The PDK used here is IHP SG13G2 with a modified .lib file: the timing, capacitance and power values were changed, while the .lef, .gds and wire RC files are unchanged. All results below are for the modified .lib, and differ from what the original PDK gives.

[src/rtl/integer_writeback.sv]
// integer_writeback: buffers integer execute results (dst, npc, mispredict)
// in a small in-order FIFO and drains them into the ROB writeback port.
// ex_ready depends only on registered occupancy; a flush empties the buffer.
// A saturating counter tracks mispredicted branch/jalr writebacks.
// Optional build macro INTEGER_WB_BYPASS_EN: when the buffer is empty, a new
// execute result is shown to the ROB in the same cycle and retires without
// being stored if the ROB accepts it.
module integer_writeback #(
    parameter int WORD_WIDTH   = 32,
    parameter int ADDR_WIDTH   = 32,
    parameter int ROB_ID_WIDTH = 5,
    parameter int DEPTH        = 2,
    parameter int CNT_WIDTH    = 16
) (
    input  logic                    clk,
    input  logic                    rst_aH,
    input  logic                    ex_valid,
    input  logic [ROB_ID_WIDTH-1:0] ex_rob_id,
    input  logic                    ex_dst_valid,
    input  logic [WORD_WIDTH-1:0]   ex_dst,
    input  logic                    ex_npc_wb_valid,
    input  logic                    ex_npc_mispred,
    input  logic [ADDR_WIDTH-1:0]   ex_npc,
    output logic                    ex_ready,
    input  logic                    flush,
    output logic                    rob_wb_valid,
    input  logic                    rob_wb_ready,
    output logic [ROB_ID_WIDTH-1:0] rob_wb_rob_id,
    output logic                    rob_wb_dst_valid,
    output logic [WORD_WIDTH-1:0]   rob_wb_dst,
    output logic                    rob_wb_npc_valid,
    output logic [ADDR_WIDTH-1:0]   rob_wb_npc,
    output logic                    rob_wb_mispred,
    output logic [CNT_WIDTH-1:0]    mispred_cnt
);

    localparam int PTR_W = (DEPTH > 1) ? $clog2(DEPTH) : 1;
    localparam int OCC_W = PTR_W + 1;
    localparam logic [OCC_W-1:0] OCC_FULL = OCC_W'(DEPTH);

    logic [ROB_ID_WIDTH-1:0] mem_rob_id    [DEPTH];
    logic                    mem_dst_valid [DEPTH];
    logic [WORD_WIDTH-1:0]   mem_dst       [DEPTH];
    logic                    mem_npc_valid [DEPTH];
    logic [ADDR_WIDTH-1:0]   mem_npc       [DEPTH];
    logic                    mem_mispred   [DEPTH];

    logic [PTR_W-1:0] head;
    logic [PTR_W-1:0] tail;
    logic [OCC_W-1:0] count;

    logic                  empty;
    logic                  full;
    logic                  byp_active;
    logic                  push;
    logic                  pop_buf;
    logic                  retire_mispred;
    logic                  in_mispred;
    logic [WORD_WIDTH-1:0] in_dst;
    logic [ADDR_WIDTH-1:0] in_npc;

    assign empty    = (count == '0);
    assign full     = (count == OCC_FULL);
    assign ex_ready = ~full;

    // Masking is applied on entry so the stored payload is already clean.
    assign in_mispred = ex_npc_mispred & ex_npc_wb_valid;
    assign in_npc     = ex_npc_wb_valid ? ex_npc : '0;
    assign in_dst     = ex_dst_valid ? ex_dst : '0;

`ifdef INTEGER_WB_BYPASS_EN
    assign byp_active = empty & ex_valid & ~flush;
`else
    assign byp_active = 1'b0;
`endif

    // A bypassed result that the ROB takes this cycle never occupies a slot.
    assign push    = ex_valid & ~full & ~flush & ~(byp_active & rob_wb_ready);
    assign pop_buf = ~empty & rob_wb_ready;

    // Counts every retirement, buffered or bypassed, including one that
    // coincides with a flush.
    assign retire_mispred = rob_wb_valid & rob_wb_ready & rob_wb_mispred;

    // Present the head entry (or the bypassed input); zero payload when idle.
    always_comb begin
        rob_wb_valid     = 1'b0;
        rob_wb_rob_id    = '0;
        rob_wb_dst_valid = 1'b0;
        rob_wb_dst       = '0;
        rob_wb_npc_valid = 1'b0;
        rob_wb_npc       = '0;
        rob_wb_mispred   = 1'b0;
        if (!empty) begin
            rob_wb_valid     = 1'b1;
            rob_wb_rob_id    = mem_rob_id[head];
            rob_wb_dst_valid = mem_dst_valid[head];
            rob_wb_dst       = mem_dst[head];
            rob_wb_npc_valid = mem_npc_valid[head];
            rob_wb_npc       = mem_npc[head];
            rob_wb_mispred   = mem_mispred[head];
        end else if (byp_active) begin
            rob_wb_valid     = 1'b1;
            rob_wb_rob_id    = ex_rob_id;
            rob_wb_dst_valid = ex_dst_valid;
            rob_wb_dst       = in_dst;
            rob_wb_npc_valid = ex_npc_wb_valid;
            rob_wb_npc       = in_npc;
            rob_wb_mispred   = in_mispred;
        end
    end

    // Pointer and occupancy tracking; flush wins over any push.
    always_ff @(posedge clk or posedge rst_aH) begin
        if (rst_aH) begin
            head  <= '0;
            tail  <= '0;
            count <= '0;
        end else if (flush) begin
            head  <= '0;
            tail  <= '0;
            count <= '0;
        end else begin
            if (push) begin
                tail <= tail + PTR_W'(1);
            end
            if (pop_buf) begin
                head <= head + PTR_W'(1);
            end
            case ({push, pop_buf})
                2'b10:   count <= count + OCC_W'(1);
                2'b01:   count <= count - OCC_W'(1);
                default: count <= count;
            endcase
        end
    end

    // Entry storage; occupancy alone decides which slots are live.
    always_ff @(posedge clk) begin
        if (push) begin
            mem_rob_id[tail]    <= ex_rob_id;
            mem_dst_valid[tail] <= ex_dst_valid;
            mem_dst[tail]       <= in_dst;
            mem_npc_valid[tail] <= ex_npc_wb_valid;
            mem_npc[tail]       <= in_npc;
            mem_mispred[tail]   <= in_mispred;
        end
    end

    // Saturating mispredict counter, cleared only by reset.
    always_ff @(posedge clk or posedge rst_aH) begin
        if (rst_aH) begin
            mispred_cnt <= '0;
        end else if (retire_mispred && (mispred_cnt != '1)) begin
            mispred_cnt <= mispred_cnt + CNT_WIDTH'(1);
        end
    end

endmodule

[config.mk]
export PLATFORM = ihp-sg13g2
export DESIGN_NAME = integer_writeback
export DESIGN_NICKNAME = d
export VERILOG_FILES = /design/src/rtl/integer_writeback.sv
export SDC_FILE = /design/constraint.sdc
export NUM_CORES = 1
export LEC_CHECK = 0
export BUFFER_PORTS_ARGS = -buffer_cell sg13g2_buf_2
export CAP_MARGIN = 40
export CORE_MARGIN = 20
export CORE_UTILIZATION = 45
export CTS_BUF_LIST = sg13g2_buf_8
export DETAILED_ROUTE_END_ITERATION = 8
export GPL_ROUTABILITY_DRIVEN = 0
export LIB_FILES = /design/modified/sg13g2_stdcell_typ_1p20V_25C.lib
export PLACE_DENSITY_LB_ADDON = 0.2
export SLEW_MARGIN = 20
export SYNTH_ARGS = -nofsm -noshare
export SYNTH_HDL_FRONTEND = slang
export SYNTH_SLANG_ARGS = --single-unit
[constraint.sdc]
create_clock -name clk -period 3.1 [get_ports clk]
set_input_delay 0.62 -clock clk [delete_from_list [all_inputs] [get_ports clk]]
set_output_delay 0.62 -clock clk [all_outputs]
set_load 0.02 [all_outputs]
[ihp-sg13g2_excerpts/config.mk]
# Excerpt of ihp-sg13g2/config.mk
# The design's config.mk overrides what is set with ?=.
export DONT_USE_CELLS += \
sg13g2_lgcp_1 \
sg13g2_sighold \
sg13g2_slgcp_1 \
sg13g2_dfrbp_2
export CORE_MARGIN ?= 17.5
export PLACE_DENSITY ?= 0.65
export MIN_ROUTING_LAYER    ?= Metal2
export MAX_ROUTING_LAYER    ?= Metal5
[ihp-sg13g2_excerpts/tech.lef]
# Excerpt of ihp-sg13g2/lef/sg13g2_tech.lef
LAYER Metal1
  TYPE ROUTING ;
  DIRECTION HORIZONTAL ;
  PITCH 0.42 ;
  WIDTH 0.16 ;
END Metal1
LAYER Metal2
  TYPE ROUTING ;
  DIRECTION VERTICAL ;
  PITCH 0.48 ;
  WIDTH 0.20 ;
END Metal2
LAYER Metal3
  TYPE ROUTING ;
  DIRECTION HORIZONTAL ;
  PITCH 0.42 ;
  WIDTH 0.20 ;
END Metal3
LAYER Metal4
  TYPE ROUTING ;
  DIRECTION VERTICAL ;
  PITCH 0.48 ;
  WIDTH 0.20 ;
END Metal4
LAYER Metal5
  TYPE ROUTING ;
  DIRECTION HORIZONTAL ;
  PITCH 0.42 ;
  WIDTH 0.20 ;
END Metal5
# Excerpt of ihp-sg13g2/lef/sg13g2_stdcell.lef
SITE CoreSite
  CLASS CORE ;
  SIZE 0.48 BY 3.78 ;
END CoreSite
[ihp-sg13g2_excerpts/setRC.tcl]
# Excerpt of ihp-sg13g2/setRC.tcl
# kohm/um and pF/um, for estimates until the routed wires are extracted.
set_layer_rc -layer Metal2 -resistance 2.53519E-03 -capacitance 1.69121E-04
set_layer_rc -layer Metal3 -resistance 1.54329E-03 -capacitance 1.82832E-04
set_layer_rc -layer Metal4 -resistance 6.31424E-04 -capacitance 1.66454E-04
set_layer_rc -layer Metal5 -resistance 6.84051E-04 -capacitance 8.57431E-05
set_wire_rc -signal -resistance 2.07259E-03 -capacitance 1.73072E-04
set_wire_rc -clock -resistance 2.48603E-03 -capacitance 1.44812E-04
[ihp-sg13g2_excerpts/modified/cells.lib]
/* modified .lib (not the original values) */
/* Excerpt of the modified library that the flow read. Cells: for some kinds of gate, the type with
   the most total area after synthesis of run 1. Some cells of the worst setup path after synthesis
   of run 1 are included. Delay tables are given for some arcs of that path, cut to the rows and
   columns near its slews and loads. Where several tables fit an arc's edges, the slowest sets its
   delay; tables that set no delay on this path are left out. The other tables are samples, cut to
   their first index points. Everything else is left out. */
/* /design/modified/sg13g2_stdcell_typ_1p20V_25C.lib (modified) */
library (sg13g2_stdcell_typ_1p20V_25C) {
  delay_model : table_lookup;
  capacitive_load_unit (1,pf);
  leakage_power_unit : "1pW";
  time_unit : "1ns";
  voltage_unit : "1V";
  nom_voltage : 1.2;
  power_lut_template (POWER_7x7ds1) {
    variable_1 : input_transition_time;
    variable_2 : total_output_net_capacitance;
  }
  lu_table_template (TIMING_DELAY_7x7ds1) {
    variable_1 : input_net_transition;
    variable_2 : total_output_net_capacitance;
  }
  power_lut_template (passive_POWER_7x1ds1) {
    variable_1 : input_transition_time;
  }
  cell (sg13g2_a21o_1) {
    area : 12.7008;
    pin (X) {
      direction : "output";
      function : "((A1*A2)+B1)";
      max_capacitance : 0.3;
      timing () {
        related_pin : "A2";
        timing_sense : positive_unate;
        timing_type : combinational;
        when : "!B1";
        cell_rise (TIMING_DELAY_7x7ds1) {
          index_1 ("0.0186, 0.0966");
          index_2 ("0.001, 0.0234");
          values ( \
            "0.10417, 0.190992", \
            "0.145031, 0.232374" \
          );
        }
      }
    }
    pin (A1) {
      direction : "input";
      capacitance : 0.00244582;
    }
    pin (A2) {
      direction : "input";
      capacitance : 0.00252661;
    }
    pin (B1) {
      direction : "input";
      capacitance : 0.00236847;
    }
  }
  cell (sg13g2_a21oi_1) {
    area : 9.072;
    cell_leakage_power : 144.241;
    pin (Y) {
      direction : "output";
      function : "!((A1*A2)+B1)";
      max_capacitance : 0.3;
    }
    pin (A1) {
      direction : "input";
      capacitance : 0.00271253;
    }
    pin (A2) {
      direction : "input";
      capacitance : 0.00274454;
    }
    pin (B1) {
      direction : "input";
      capacitance : 0.00259046;
    }
  }
  cell (sg13g2_and4_1) {
    area : 14.5152;
    cell_leakage_power : 223.306;
    pin (X) {
      direction : "output";
      function : "(A*B*C*D)";
      max_capacitance : 0.3;
      timing () {
        related_pin : "A";
        timing_sense : positive_unate;
        timing_type : combinational;
        cell_rise (TIMING_DELAY_7x7ds1) {
          index_1 ("0.0966, 0.174");
          index_2 ("0.001, 0.0234");
          values ( \
            "0.166878, 0.263799", \
            "0.195373, 0.293358" \
          );
        }
      }
      timing () {
        related_pin : "B";
        timing_sense : positive_unate;
        timing_type : combinational;
        cell_rise (TIMING_DELAY_7x7ds1) {
          index_1 ("0.0186, 0.0966");
          index_2 ("0.001, 0.0234, 0.039");
          values ( \
            "0.147996, 0.244525, 0.296685", \
            "0.182173, 0.279032, 0.33174" \
          );
        }
      }
    }
    pin (A) {
      direction : "input";
      capacitance : 0.00239347;
    }
    pin (B) {
      direction : "input";
      capacitance : 0.00252075;
    }
    pin (C) {
      direction : "input";
      capacitance : 0.0025161;
    }
    pin (D) {
      direction : "input";
      capacitance : 0.00252414;
    }
  }
  cell (sg13g2_buf_2) {
    area : 9.072;
    cell_leakage_power : 150.682;
    pin (X) {
      direction : "output";
      function : "A";
      max_capacitance : 0.6;
    }
    pin (A) {
      direction : "input";
      capacitance : 0.00314311;
    }
  }
  cell (sg13g2_buf_8) {
    area : 23.5872;
    pin (X) {
      direction : "output";
      function : "A";
      max_capacitance : 2.4;
      timing () {
        related_pin : "A";
        timing_sense : positive_unate;
        timing_type : combinational;
        cell_rise (TIMING_DELAY_7x7ds1) {
          index_1 ("0.0186, 0.0966, 0.174");
          index_2 ("0.001, 0.1872, 0.312");
          values ( \
            "0.06034, 0.139008, 0.186384", \
            "0.101173, 0.181111, 0.228326", \
            "0.127738, 0.209796, 0.25691" \
          );
        }
      }
    }
    pin (A) {
      direction : "input";
      capacitance : 0.0102789;
    }
  }
  cell (sg13g2_dfrbpq_1) {
    area : 48.9888;
    cell_leakage_power : 806.615;
    pin (Q) {
      direction : "output";
      function : "IQ";
      max_capacitance : 0.3;
      timing () {
        related_pin : "CLK";
        timing_sense : non_unate;
        timing_type : rising_edge;
        cell_rise (TIMING_DELAY_7x7ds1) {
          index_1 ("0.0186, 0.0966");
          index_2 ("0.001, 0.0234, 0.039");
          values ( \
            "0.209458, 0.296885, 0.354928", \
            "0.259803, 0.348001, 0.4062" \
          );
        }
      }
    }
    pin (CLK) {
      direction : "input";
      capacitance : 0.00290816;
      internal_power () {
        rise_power (passive_POWER_7x1ds1) {
          index_1 ("0.0186, 0.0966");
          values ( \
            "0.0216517, 0.0208946" \
          );
        }
      }
    }
    pin (D) {
      direction : "input";
      capacitance : 0.0014906;
    }
    pin (RESET_B) {
      direction : "input";
      capacitance : 0.00534099;
    }
    ff (IQ,IQN) {
      clear : "RESET_B'";
      clocked_on : "CLK";
      next_state : "D";
    }
  }
  cell (sg13g2_inv_1) {
    area : 5.4432;
    cell_leakage_power : 60.4831;
    pin (Y) {
      direction : "output";
      function : "!(A)";
      max_capacitance : 0.3;
      timing () {
        related_pin : "A";
        timing_sense : negative_unate;
        timing_type : combinational;
        cell_rise (TIMING_DELAY_7x7ds1) {
          index_1 ("0.0186, 0.0966, 0.174");
          index_2 ("0.001, 0.0234, 0.039");
          values ( \
            "0.0263228, 0.108668, 0.164015", \
            "0.0509868, 0.163045, 0.220598", \
            "0.0633079, 0.206118, 0.270383" \
          );
        }
      }
    }
    pin (A) {
      direction : "input";
      capacitance : 0.0029248;
    }
  }
  cell (sg13g2_mux2_1) {
    area : 18.144;
    cell_leakage_power : 206.925;
    pin (X) {
      direction : "output";
      function : "(!S*A0)+(S*A1)";
      max_capacitance : 0.3;
      timing () {
        related_pin : "A0";
        timing_sense : positive_unate;
        timing_type : combinational;
        cell_rise (TIMING_DELAY_7x7ds1) {
          index_1 ("0.0186, 0.0966, 0.174");
          index_2 ("0.001, 0.0234");
          values ( \
            "0.06221, 0.117818", \
            "0.0901744, 0.146045", \
            "0.109204, 0.165778" \
          );
        }
      }
    }
    pin (A0) {
      direction : "input";
      capacitance : 0.00286397;
    }
    pin (A1) {
      direction : "input";
      capacitance : 0.00297115;
    }
    pin (S) {
      direction : "input";
      capacitance : 0.00520182;
    }
  }
  cell (sg13g2_nand2_1) {
    area : 7.2576;
    cell_leakage_power : 95.8698;
    pin (Y) {
      direction : "output";
      function : "!(A*B)";
      max_capacitance : 0.3;
      timing () {
        related_pin : "A";
        timing_sense : negative_unate;
        timing_type : combinational;
        cell_rise (TIMING_DELAY_7x7ds1) {
          index_1 ("0.0186, 0.0966, 0.174");
          index_2 ("0.001, 0.0234");
          values ( \
            "0.0193103, 0.0738313", \
            "0.0371498, 0.110086", \
            "0.0460524, 0.138812" \
          );
        }
      }
      internal_power () {
        related_pin : "B";
        rise_power (POWER_7x7ds1) {
          index_1 ("0.0186, 0.0966, 0.174");
          index_2 ("0.001, 0.0234, 0.039");
          values ( \
            "0.00255114, 0.0027441, 0.00271182", \
            "0.00235163, 0.00256606, 0.00257286", \
            "0.00250378, 0.00248541, 0.00253394" \
          );
        }
      }
    }
    pin (A) {
      direction : "input";
      capacitance : 0.00308795;
    }
    pin (B) {
      direction : "input";
      capacitance : 0.00318659;
    }
  }
  cell (sg13g2_nor2_1) {
    area : 7.2576;
    cell_leakage_power : 82.9235;
    pin (Y) {
      direction : "output";
      function : "!(A+B)";
      max_capacitance : 0.3;
      timing () {
        related_pin : "A";
        timing_sense : negative_unate;
        timing_type : combinational;
        cell_rise (TIMING_DELAY_7x7ds1) {
          index_1 ("0.0186, 0.0966");
          index_2 ("0.001, 0.0234");
          values ( \
            "0.0482401, 0.198855", \
            "0.0754522, 0.234646" \
          );
        }
      }
    }
    pin (A) {
      direction : "input";
      capacitance : 0.00246295;
    }
    pin (B) {
      direction : "input";
      capacitance : 0.00236444;
    }
  }
  cell (sg13g2_o21ai_1) {
    area : 9.072;
    cell_leakage_power : 135.505;
    pin (Y) {
      direction : "output";
      function : "!((A1+A2)*B1)";
      max_capacitance : 0.3;
      timing () {
        related_pin : "A1";
        timing_sense : negative_unate;
        timing_type : combinational;
        cell_rise (TIMING_DELAY_7x7ds1) {
          index_1 ("0.0186, 0.0966, 0.174");
          index_2 ("0.001, 0.0234, 0.039");
          values ( \
            "0.0608258, 0.203501, 0.301195", \
            "0.086767, 0.232989, 0.330942", \
            "0.103634, 0.258226, 0.356537" \
          );
        }
      }
      internal_power () {
        related_pin : "B1";
        rise_power (POWER_7x7ds1) {
          index_1 ("0.0186, 0.0966");
          index_2 ("0.001, 0.0234");
          values ( \
            "0.00296896, 0.00386929", \
            "0.00270009, 0.00345551" \
          );
        }
      }
    }
    pin (A1) {
      direction : "input";
      capacitance : 0.00313554;
    }
    pin (A2) {
      direction : "input";
      capacitance : 0.00310676;
    }
    pin (B1) {
      direction : "input";
      capacitance : 0.00298496;
    }
  }
  cell (sg13g2_tiehi) {
    area : 7.2576;
    cell_leakage_power : 92.3251;
    pin (L_HI) {
      direction : "output";
      function : "1";
    }
  }
  cell (sg13g2_xor2_1) {
    area : 14.5152;
    cell_leakage_power : 255.047;
    pin (X) {
      direction : "output";
      function : "(A^B)";
      max_capacitance : 0.3;
      timing () {
        related_pin : "A";
        timing_sense : non_unate;
        timing_type : combinational;
        cell_rise (TIMING_DELAY_7x7ds1) {
          index_1 ("0.0186, 0.0966, 0.174");
          index_2 ("0.001, 0.0234, 0.039");
          values ( \
            "0.0546154, 0.17732, 0.261361", \
            "0.0812258, 0.208103, 0.292417", \
            "0.0975105, 0.234016, 0.319036" \
          );
        }
      }
    }
    pin (A) {
      direction : "input";
      capacitance : 0.00620489;
    }
    pin (B) {
      direction : "input";
      capacitance : 0.00554646;
    }
  }
}
# results with the modified .lib
Word-level counts from Yosys, hierarchy flattened
Memories as Yosys holds them, arrays and structs flattened.
Cells that the tools add are included.
Widths: inputs -> output; s select.
{ "op_classes": {"n_mux": 17, "n_bitwise": 9, "n_reduce_logical": 5, "add_sub_neg": 5, "n_eq_ne": 4} }
{ "op_table": {"columns": ["op", "n"], "rows": [
  ["$mux 32", 4],
  ["$add 16x1->16 const B", 1],
  ["$ne 16x16->1 const B", 1],
  ["$mux 1", 10],
  ["$and 1x1->1", 6],
  ["$mux 5", 1],
  ["$eq 2x2->1 const B", 2],
  ["$pmux 2 s2", 1],
  ["$reduce_bool 2->1", 2],
  ["$not 1->1", 3],
  ["$reduce_bool 3->1", 1],
  ["$add 1x1->1 const B", 2],
  ["$add 2x1->2 const B", 1],
  ["$eq 2x1->1 const B", 1],
  ["$logic_not 2->1", 1],
  ["$mux 2", 1],
  ["$sub 2x1->2 const B", 1],
  ["$logic_and 1x1->1", 1]
]} }
{ "totals": {"reg_bits": 20, "n_memories": 6, "ramBits": 144, "in_bits": 77} }
{ "memory_table": {"columns": ["memory", "depth", "word_bits", "read_ports", "rd_clocked_by_memory_dff", "write_ports", "line_no", "rtl"], "rows": [
  ["mem_dst", 2, 32, 1, 0, 1, "43", "logic [WORD_WIDTH-1:0] mem_dst [DEPTH];"],
  ["mem_npc", 2, 32, 1, 0, 1, "45", "logic [ADDR_WIDTH-1:0] mem_npc [DEPTH];"],
  ["mem_rob_id", 2, 5, 1, 0, 1, "41", "logic [ROB_ID_WIDTH-1:0] mem_rob_id [DEPTH];"],
  ["mem_dst_valid", 2, 1, 1, 0, 1, "42", "logic mem_dst_valid [DEPTH];"],
  ["mem_mispred", 2, 1, 1, 0, 1, "46", "logic mem_mispred [DEPTH];"],
  ["mem_npc_valid", 2, 1, 1, 0, 1, "44", "logic mem_npc_valid [DEPTH];"]
]} }

Longest topological paths before layout
Gate-level depths: netlist of run 1.
{ "depth": {"depth_word": 7, "mapped_depth": 7, "mapped_depth_nobuf": 5} }

Least setup slack after synthesis of run 1
No wires, ideal clock.
{ "synth_timing": {"path_type": "input to register", "startpoint": "input rob_wb_ready", "endpoint": "register mispred_cnt[15]", "setup_ns": 0.161, "arrival_ns": 1.395, "path_buffers": 2, "setup_slack_ns": 1.544, "stages": 5, "cell_sequence": "buf_1 > and4_1 > buf_8 > and4_1 > a21o_1"} }
{ "synth_between": {"elab_chain_len": 3} }
{ "synth_rtl": {"columns": ["element", "line_no", "rtl"], "rows": [
  ["start: declaration", "27", "input logic rob_wb_ready,"],
  ["$and 1x1->1 (2 in series)", "83", "assign retire_mispred = rob_wb_valid & rob_wb_ready & rob_wb_mispred;"],
  ["$logic_and 1x1->1", "154", "end else if (retire_mispred && (mispred_cnt != '1)) begin"],
  ["end signal: assignment", "155", "mispred_cnt <= mispred_cnt + CNT_WIDTH'(1);"],
  ["end: declaration", "34", "output logic [CNT_WIDTH-1:0] mispred_cnt"]
]} }
Every way passes these cells.
A chain may end at the register's enable or synchronous reset.

Worst setup path after layout of run 1
{ "layout_timing": {"startpoint": "register count[1]", "endpoint": "output rob_wb_rob_id[4]"} }
{ "layout_between": {"elab_chain_len": 2} }
{ "layout_rtl": {"columns": ["element", "line_no", "rtl"], "rows": [
  ["start: declaration", "50", "logic [OCC_W-1:0] count;"],
  ["start signal: assignment", "131", "2'b10: count <= count + OCC_W'(1);"],
  ["start signal: assignment", "132", "2'b01: count <= count - OCC_W'(1);"],
  ["start signal: assignment", "133", "default: count <= count;"],
  ["$logic_not 2->1", "62", "assign empty = (count == '0);"],
  ["$mux 5", "94", "if (!empty) begin"],
  ["end: declaration", "28", "output logic [ROB_ID_WIDTH-1:0] rob_wb_rob_id,"]
]} }
Every way passes these cells.

The excerpt's cells in the synthesized netlist of run 1
{ "synth_cells_by_type": {"columns": ["cell_type", "n", "area_um2"], "rows": [
  ["dfrbpq_1", 164, 8034.2],
  ["nand2_1", 279, 2024.9],
  ["o21ai_1", 133, 1206.6],
  ["a21oi_1", 79, 716.7],
  ["mux2_1", 20, 362.9],
  ["buf_2", 31, 281.2],
  ["and4_1", 5, 72.6],
  ["buf_8", 3, 70.8],
  ["xor2_1", 4, 58.1],
  ["inv_1", 10, 54.4],
  ["nor2_1", 7, 50.8],
  ["a21o_1", 2, 25.4],
  ["tiehi", 1, 7.3],
  ["other types (14)", 145, 1311.8],
  ["total", 883, 14277.5]
]} }

Worst setup path after synthesis of run 1, arc by arc
No wires, ideal clock.
{ "synth_path_start": {"path_type": "input to register", "port_arrival_ns": 0.6200} }
{ "synth_path_arcs": {"columns": ["cell_type", "arc", "edges", "input_transition_ns", "fanout", "output_load_pF", "arc_delay_ns"], "rows": [
  ["buf_1", "A->X", "rise->rise", 0.0000, 9, 0.0248, 0.1200],
  ["and4_1", "A->X", "rise->rise", 0.1180, 1, 0.0104, 0.2158],
  ["buf_8", "A->X", "rise->rise", 0.0792, 10, 0.0291, 0.1041],
  ["and4_1", "B->X", "rise->rise", 0.0330, 3, 0.0106, 0.1957],
  ["a21o_1", "A2->X", "rise->rise", 0.0821, 1, 0.0015, 0.1393]
]} }
{ "synth_capture": {"arrival_ns": 1.3949, "t_required_ns": 2.9387, "setup_slack_ns": 1.5438} }

# results with the modified .lib
==> impl_metrics.ini, run 1 <==
[power]
seqPwrFrac = 0.665
power_density_nw_per_um2 = 561
swShare = 0.116
p_switching_mw = 1.18
intPower_mw = 8.97
pwr-share-comb = 0.075
clockPowerShare = 0.260
p_leak_nw = 1320
irDropWorstVdd_mv = 14.0

[setup_path]
critical_path_class = reg2out
cp.required_ns = 2.48
rrSetupSlack_ns = 1.36
arrival_ns = 1.74
startpoint_type = register
cp_max_fo = 8
regToRegStartpoint = count[0]$_DFFE_PP0P_
cp-end-kind = primary output
r2r_cells = 6
worstReg2RegEnd = mem_npc[1][23]$_DFFE_PP_

[global_routing]
grt_max_degree = 17
track_usage = 0.0794
grt_antenna_before_repair = 0
grt_overflow = 0
grt_pass1_vias = 6973
metal4_usage = 0
busiest_layer = Metal2
grt_pass1_wl_um = 44600
use_metal2 = 0.186
grtUsagemetal3 = 0.137

[finish]
final_area_um2 = 18100
fin_util = 0.586
area_growth_pct = 26.8
antenna_cells = 0
drive_above_1_share = 0.173
num-nets-final = 1349

[clock_network]
cts_max_level = 5
cts.repair.resized = 0
cts_tree = built
cts_made_buffers = 49
post-cts-setup-buffers = 0
cts_hold_buf = 0
clk_latency_ns = 0.35
clock-sinks = 164
clk_pin_slew_ns = 0.03
clockBufferDepth = 3
root_buffer = buf_8

[timing]
final-max-slew-violation-count = 0
relSlewSlack = 0.815
tightest_slew_ns = 0.465
drv_fanout = 1
skew_ns = 0.00830
timing.hold.ws_ns = 0.346
hold_violations = 0
rsz0062_at_grt = no
period_minus_slack_ns = 2.36
setup_tns_ns = 0
fin_crit_sh = 0.761
setup_viol = 0
fmax_mhz = 424

[route]
routed_wl_um = 28200
initialDrtViolationCount = 229
antenna_left = 0
wl_per_cell_um = 22.1
vias = 6545
drc = 0
firstDrtPassIters = 4
avgViaCountPerCell = 5.14

[place]
hpwlAfterDp_um = 22600
io_buffers = 166
postPlaceCellArea_um2 = 16900

[min_path]
min-delay-start = mem_dst[0][1]$_DFFE_PP_
hold_path_depth = 2
hold_path.class = reg2reg
hold_end = mem_dst[0][1]$_DFFE_PP_

[floorplan]
pin_count = 167
die_h_um = 218
core_um2 = 30900
n_tap_cell = 0
die-area_um2 = 47600
std_cell_rows = 46
die_w_um = 218
start_util = 0.462

[run_status]
outcome = finished with violations
violations = max-fanout violations

[logic_synthesis]
yosys_register_bits = 164
syn-instance-count = 883
ys_top_cells_by_area = dfrbpq_1, nand2_1, o21ai_1, a21oi_1, nand2b_1
synth_seq_area_share = 0.563
synth.most_common_cell = nand2_1
yosys.area_share.simple = 0.218
yosys_warnings = 1
synth_flop_cell = dfrbpq_1
yosys.area.top_type = dfrbpq_1
synth_comb_area_leader = simple AND/OR/NAND/NOR gates
synthesis.area_um2 = 14300
ys_top_cells_by_count = nand2_1, dfrbpq_1, o21ai_1
avgSynthCellArea_um2 = 16.2
synth.area.mux_share = 0.0268
synth.distinct_cells = 27
synth_compound_area_frac = 0.138
yosys.area_share.xor_xnor = 0.00712
synth_top_area_frac = 0.563

[job]
drv_cap = 0
-- critical path, stage by stage, from the launching register on --
cell and delay [ns]:
dfrbpq_1 0.29, nor2_2 0.25, buf_1 0.20, buf_1 0.25, buf_1 0.20, a21oi_1 0.08, buf_2 0.12
-- through the flow --
stage               worst slack, ns  power (mW)  instances
finish                        0.742        10.2       1274
global route                  0.601        10.4       1274
CTS                           0.724        10.2       1274
detailed placement             1.04        7.57       1221
global placement               1.10        7.55       1221
floorplan                      1.54        7.28       1026
-- flip-flops by register name, summed over array words and instances (netlist names) --
name,cells
tail,1
mem_dst_valid,2
head,1
mem_rob_id,10
mem_npc_valid,2
mispred_cnt,16
mem_npc,64
mem_dst,64
count,2
mem_mispred,2
-- power by group through the flow --
stage	combinational, mW	clock [mW]	sequential (mW)
floorplan	0.512	0	6.77
global route	0.854	2.77	6.78
CTS	0.769	2.67	6.76
finish	0.764	2.64	6.75
detailed placement	0.766	0	6.81
global placement	0.752	0	6.80
-- worst max path at each step --
| stage | start | endpoint | slack [ns] | depth (start not counted) |
|---|---|---|---|---|
| 4_1_cts | count[1]$_DFFE_PP0P_ | rob_wb_rob_id[4] | 0.72 | 6 |
| 3_3_place_gp | flush | mem_npc[1][25]$_DFFE_PP_ | 1.10 | 7 |
| 2_1_floorplan | rob_wb_ready | mispred_cnt[15]$_DFFE_PP0P_ | 1.54 | 5 |
| 6_report | count[1]$_DFFE_PP0P_ | rob_wb_rob_id[4] | 0.74 | 6 |
| 3_5_place_dp | flush | mem_npc[1][23]$_DFFE_PP_ | 1.04 | 7 |
| 5_1_grt | count[1]$_DFFE_PP0P_ | rob_wb_npc[25] | 0.60 | 6 |
-- layout make-up --
type / instances / area, um2
fillers: 1723 / 12800
flip-flops and latches: 164 / 8030
multi-input cells: 638 / 5560
repair buffers: 264 / 2220
clock buffers: 49 / 1160
tie cells: 144 / 1050
inverters: 11 / 65.3
clock inverters: 4 / 21.8
-- cells in the final DEF, fill, tap and decap left out, types with 2 or more instances in the layout --
cell type	n
tiehi	144
buf_2	168
nor2_1	7
xnor2_1	3
nand2b_1	74
inv_1	14
buf_8	49
a21o_1	2
nor4_1	2
buf_1	96
nand2_1	279
nand3_1	7
nand4_1	8
nor3_1	5
and4_1	5
dfrbpq_1	164
a21oi_1	79
xor2_1	4
and2_1	5
mux2_1	20
o21ai_1	133
-- per-layer routing --
layer,wire length (um),vias to the layer above
Metal1,-,3683
Metal2,14700,2810
Metal3,13200,50
Metal4,274,2
Metal5,6,-
-- kinds of logic after synthesis --
family | after synthesis
other cells | 1
simple gates | 394
mux | 21
buf+inv | 80
compound gates | 216
xor+xnor | 7
flops | 164
Note: power is estimated with default switching activity, not from simulation.
==> run 2, diff against run 1 <==
ABC_AREA = 1   (was default)
clock period = 2 ns   (was 3.1 ns; I/O delays follow)
# results with the modified .lib
==> run 2 against run 1 <==
Compared with the run above: largest power group unchanged; critical path type unchanged; clock skew fell by 0.00090 ns; clock power increased by 55%; global-route usage grew 0.19 points; power up 100%; setup slack got worse by 0.56 ns; the run still ends with max-fanout violations unresolved; wire length is 2.2% higher; die area shrank 0.72%.
==> impl_metrics.ini, run 2 <==
[run_status]
outcome = finished with violations
violations = max-fanout violations

[logic_synthesis]
yosys.area.top_type = dfrbpq_1
syn-instance-count = 898
synth.most_common_cell = o21ai_1
ys_top_cells_by_count = o21ai_1, dfrbpq_1, inv_1
synth_top_area_frac = 0.568
yosys_warnings = 1
synth_flop_cell = dfrbpq_1
synthesis.area_um2 = 14200
synth_seq_area_share = 0.568
synth.distinct_cells = 23
ys_top_cells_by_area = dfrbpq_1, o21ai_1, nand3_1, inv_1, a21oi_1
avgSynthCellArea_um2 = 15.8
yosys_register_bits = 164

[route]
antenna_left = 0
vias = 6833
top_layer = Metal4
metal3WireLength_um = 13000
drc = 0
initialDrtViolationCount = 275
avgViaCountPerCell = 5.17
routed_wl_um = 28800
wl_metal2_um = 15500
firstDrtPassIters = 4
wl_per_cell_um = 21.8
wl_metal4_um = 330

[global_routing]
grt_overflow = 0
grt_max_degree = 17
grt_pass1_wl_um = 45200
track_usage = 0.0813
grt_antenna_before_repair = 0
grt_pass1_vias = 7149

[setup_path]
cp.depth = 7
cp_max_fo = 6
cp.required_ns = 1.60
crit_buf_inv = 4
arrival_ns = 1.42
cpLargestDelayFamily = buffers and inverters
max_stage_delay_ns = 0.28
critical_path_class = reg2out
crit_slowest_cell = dfrbpq_2
r2r_cells = 11
cp-end-kind = primary output
crit_chain = nor2_2 -> inv_2 -> buf_4 -> buf_1 -> o21ai_1 -> a21oi_1 -> buf_2
startpoint_type = register

[place]
io_buffers = 166
hpwlAfterDp_um = 22500
dp_slack_ns = 0.107

[floorplan]
die_h_um = 217
n_tap_cell = 0
std_cell_rows = 46
die-area_um2 = 47200
start_util = 0.460
die_w_um = 217
core_um2 = 30800
pin_count = 167

[timing]
fin_ws_ns = 0.181
rsz0062_at_grt = yes
hold_violations = 0
skew_ns = 0.00739
relSlewSlack = 0.896
drv_fanout = 1
period_minus_slack_ns = 1.82
final-max-slew-violation-count = 0
fmax_mhz = 550
tightest_slew_ns = 0.260
timing.hold.ws_ns = 0.234
setup_viol = 0
fin_crit_sh = 0.910

[power]
swShare = 0.162
pwr-share-comb = 0.192
clockPowerShare = 0.200
p_switching_mw = 3.31
p_leak_nw = 1280
irDropWorstVdd_mv = 24.7
intPower_mw = 17.2
seqPwrFrac = 0.609
power_density_nw_per_um2 = 1110

[clock_network]
cts_made_buffers = 49
cts_tree = built
clockBufferDepth = 3
cts_max_level = 5
cts_hold_buf = 0
root_buffer = buf_8
clock-sinks = 164
clk_pin_slew_ns = 0.03
clk_latency_ns = 0.35

[finish]
antenna_cells = 0
drive_above_1_share = 0.191
final_common_cell = o21ai_1
layout_common_cells = o21ai_1, buf_2, dfrbpq_1, inv_1, tiehi
reg_top3 = mem_dst x64, mem_npc x64, mispred_cnt x16
num-nets-final = 1397
area_growth_pct = 29.9

[min_path]
hold_path_depth = 3
hold_path.class = in2reg

[job]
drv_cap = 0
-- run 2: final timing paths --
kind | slack (ns) | endpoint | startpoint
max in group asynchronous | 1.19 | mispred_cnt[1]$_DFFE_PP0P_ | rst_aH
max reg2reg | 0.19 | mispred_cnt[13]$_DFFE_PP0P_ | mispred_cnt[1]$_DFFE_PP0P_
min | 0.23 | mem_dst[0][17]$_DFFE_PP_ | ex_dst[17]
min reg2reg | 0.37 | mem_rob_id[0][4]$_DFFE_PP_ | mem_rob_id[0][4]$_DFFE_PP_
max | 0.18 | rob_wb_dst[25] | count[1]$_DFFE_PP0P_
min in group asynchronous | 0.46 | mispred_cnt[4]$_DFFE_PP0P_ | rst_aH
-- run 2: timing repair --
| item | in CTS | in global routing |
|---|---|---|
| setup buffers | 0 | 3 |
| resized for setup | 12 | 12 |
| endpoints found under the hold margin | 0 | 0 |
| setup endpoints to repair | 57 | 67 |
| pin swaps | 0 | 1 |
-- run 2: logic make-up after synthesis --
kind of cell / count (synthesis) / synth area share
multiplexers: 7 / 0.00897
buffers and inverters: 222 / 0.0976
AND/OR/NAND/NOR: 191 / 0.118
AO/OA/AOI/OAI: 297 / 0.191
other: 1 / 0.000513
XOR/XNOR: 16 / 0.0164
flip-flops: 164 / 0.568
-- run 2: area by class of cell --
class,instances,area (um2)
flip-flops and latches,164,8040
repair buffers,301,2560
inverters,149,815
clock inverters,4,21.8
clock buffers,49,1160
tie cells,144,1050
multi-input cells,511,4740
fillers,1716,12400
-- run 2: per-layer routing --
layer / vias to the layer above / GRT usage
Metal5: - / 0
Metal1: 3819 / -
Metal4: 0 / 0.000278
Metal3: 58 / 0.132
Metal2: 2956 / 0.201
-- run 2: tightest hold or removal path, stage by stage --
cell and delay [ns]:
buf_2 0.07, nand3_1 0.04, o21ai_1 0.03
-- run 2: per-stage QoR --
step                       util  instances  TNS (ns)  instance area (um2)  total power, mW
final                     0.597       1322         0                18400             20.5
after global routing      0.597       1322  -0.00391                18400             21.2
after CTS                 0.595       1319         0                18300             20.5
after detailed placement  0.556       1266         0                17100             16.4
after global placement    0.556       1266         0                17100             16.3
after floorplan               -       1041         0                15200             14.8
-- run 2: power by group through the flow --
stage | Clock, mW | Combinational [mW] | Sequential, mW
finish | 4.09 | 3.92 | 12.5
global route | 4.29 | 4.33 | 12.5
CTS | 4.13 | 3.93 | 12.5
detailed placement | 0 | 3.86 | 12.5
global placement | 0 | 3.83 | 12.5
floorplan | 0 | 2.38 | 12.5
==> run 3, diff against run 2 <==
CTS_CLUSTER_SIZE = 6   (was default)
clock period = 1.55 ns   (was 2 ns; I/O delays follow)
# results with the modified .lib
==> run 3 against run 2 <==
Compared with the run above: the flow finishes with violations (max-fanout violations, negative setup slack); count of clock-buffer cells in the layout stayed put; wire length is 5.5% higher; critical path depth stayed put; global-route usage is 0.31 points higher; flip-flop and latch count stayed put; die area stayed put; first-iteration DRC count is 6.5% higher; setup slack worse by 0.24 ns; register-to-register slack worse by 0.22 ns; combinational power is 82% higher; clock power is 29% higher.
==> impl_metrics.ini, run 3 (same netlist as run 2, synthesis figures left out) <==
[run_status]
outcome = finished with violations
violations = max-fanout violations, negative setup slack

[finish]
area_growth_pct = 42.7
final_common_cell = o21ai_1
layout_common_cells = o21ai_1, buf_2, dfrbpq_1, inv_1, tiehi
fin_cells = 1366
multi_input_area_um2 = 5060
final_area_um2 = 20200
antenna_cells = 0
reg_top3 = mem_dst x64, mem_npc x64, mispred_cnt x16
seqCellArea_um2 = 8040
fin_util = 0.656
drive_above_1_share = 0.276
fillerInstances = 1581
num-nets-final = 1439

[setup_path]
max_stage_delay_ns = 0.25
cpLargestDelayFamily = buffers and inverters
cp.required_ns = 1.24
arrival_ns = 1.30
cp-end-kind = primary output
critical_path_class = reg2out
startpoint_type = register
crit_slowest_cell = dfrbpq_1
cp_max_fo = 7
crit_buf_inv = 4
crit_chain = nor2_2 -> inv_4 -> buf_8 -> buf_8 -> o21ai_1 -> a21oi_2 -> buf_2
path_common_cell = buf_8

[global_routing]
grt_antenna_before_repair = 0
track_usage = 0.0844
grt_pass1_vias = 7405
metal4_usage = 0
busiest_layer = Metal2
grt_pass1_wl_um = 47200
grtUsagemetal3 = 0.135
grt_overflow = 0
grt_max_degree = 17
use_metal2 = 0.211

[floorplan]
die-area_um2 = 47200
die_w_um = 217
core_um2 = 30800
start_util = 0.460
std_cell_rows = 46
n_tap_cell = 0
die_h_um = 217
pin_count = 167

[timing]
skew_ns = 0.00650
final-max-slew-violation-count = 0
fin_ws_ns = -0.0570
hold_violations = 0
setup_viol = 57
tightest_slew_ns = 0.253
fmax_mhz = 622
drv_fanout = 1
period_minus_slack_ns = 1.61
rsz0062_at_grt = yes
fin_crit_sh = 1.04
relSlewSlack = 0.899

[min_path]
hold_path.class = in2reg

[route]
wl_per_cell_um = 22.3
drc = 0
vias = 7110
antenna_left = 0
initialDrtViolationCount = 293
avgViaCountPerCell = 5.20
firstDrtPassIters = 4
routed_wl_um = 30400

[place]
dpl.cell_count = 1292
io_buffers = 166
hpwlAfterDp_um = 23000
postPlaceCellArea_um2 = 17600

[clock_network]
cts_tree = built
cts_max_level = 5
clk_latency_ns = 0.35
clock-sinks = 164
clk_pin_slew_ns = 0.03
root_buffer = buf_8
clockBufferDepth = 3
cts_made_buffers = 49

[power]
irDropWorstVdd_mv = 25.6
power_density_nw_per_um2 = 1410
p_leak_nw = 1150
p_total_mw = 28.5

[job]
drv_cap = 0
run 3: stage by stage:
stage	worst slack (ns)	hold WS, ns	TNS [ns]
2_1_floorplan	0.0123	0.347	0
3_3_place_gp	0.0707	0.357	0
3_5_place_dp	0.0506	0.361	0
4_1_cts	-0.0601	0.118	-2.56
5_1_grt	-0.172	0.112	-11.21
6_report	-0.0570	0.137	-1.15
run 3: what timing repair did:
item / in CTS / in global routing
endpoints found under the setup margin: 72 / 194
hold buffers: 0 / 0
gates resized for setup: 101 / 79
pin swaps: 8 / 19
setup buffers: 9 / 14
run 3: worst paths after layout:
check / end / from / cells past startpoint / slack, ns
worst min register to register: mem_npc_valid[0]$_DFFE_PP_ / mem_npc_valid[0]$_DFFE_PP_ / 1 / 0.37
min in group asynchronous: head$_DFFE_PP0P_ / rst_aH / 2 / 0.43
worst max register to register: mispred_cnt[4]$_DFFE_PP0P_ / mispred_cnt[0]$_DFFE_PP0P_ / 9 / -0.03
max in group asynchronous: mispred_cnt[7]$_DFFE_PP0P_ / rst_aH / 4 / 0.84
worst min-delay path: mem_rob_id[1][4]$_DFFE_PP_ / ex_rob_id[4] / 3 / 0.14
worst max-delay path: rob_wb_dst[10] / count[0]$_DFFE_PP0P_ / 7 / -0.06
run 3: area by class of cell:
type,instances,share of cell area
Timing Repair Buffer,343,0.200
Clock inverter,6,0.00162
Clock buffer,49,0.0572
Multi-Input combinational cell,511,0.251
Inverter,149,0.0409
Sequential cell,164,0.398
Tie cell,144,0.0517
run 3: worst reg2reg max path, stage by stage, from the launching register on:
cell	delay, ns
dfrbpq_2	0.25
nand3_1	0.10
nor3_2	0.13
nand4_1	0.15
nor2b_2	0.09
nand4_1	0.12
o21ai_1	0.25
buf_4	0.22
nand2_2	0.05
o21ai_1	0.04
run 3: per-layer routing:
| metal | vias to the layer above | routed length [um] | part of all wire |
|---|---|---|---|
| Metal4 | 4 | 352 | 0.012 |
| Metal3 | 74 | 13300 | 0.44 |
| Metal5 | - | 22 | 0.00072 |
| Metal1 | 3916 | - | - |
| Metal2 | 3116 | 16700 | 0.55 |
run 3: report_power, final:
group	total (mW)	switching, mW	internal [mW]
registers	16.1	0.447	15.7
logic	7.15	2.93	4.23
clock network	5.28	1.36	3.92
total	28.5	4.73	23.8
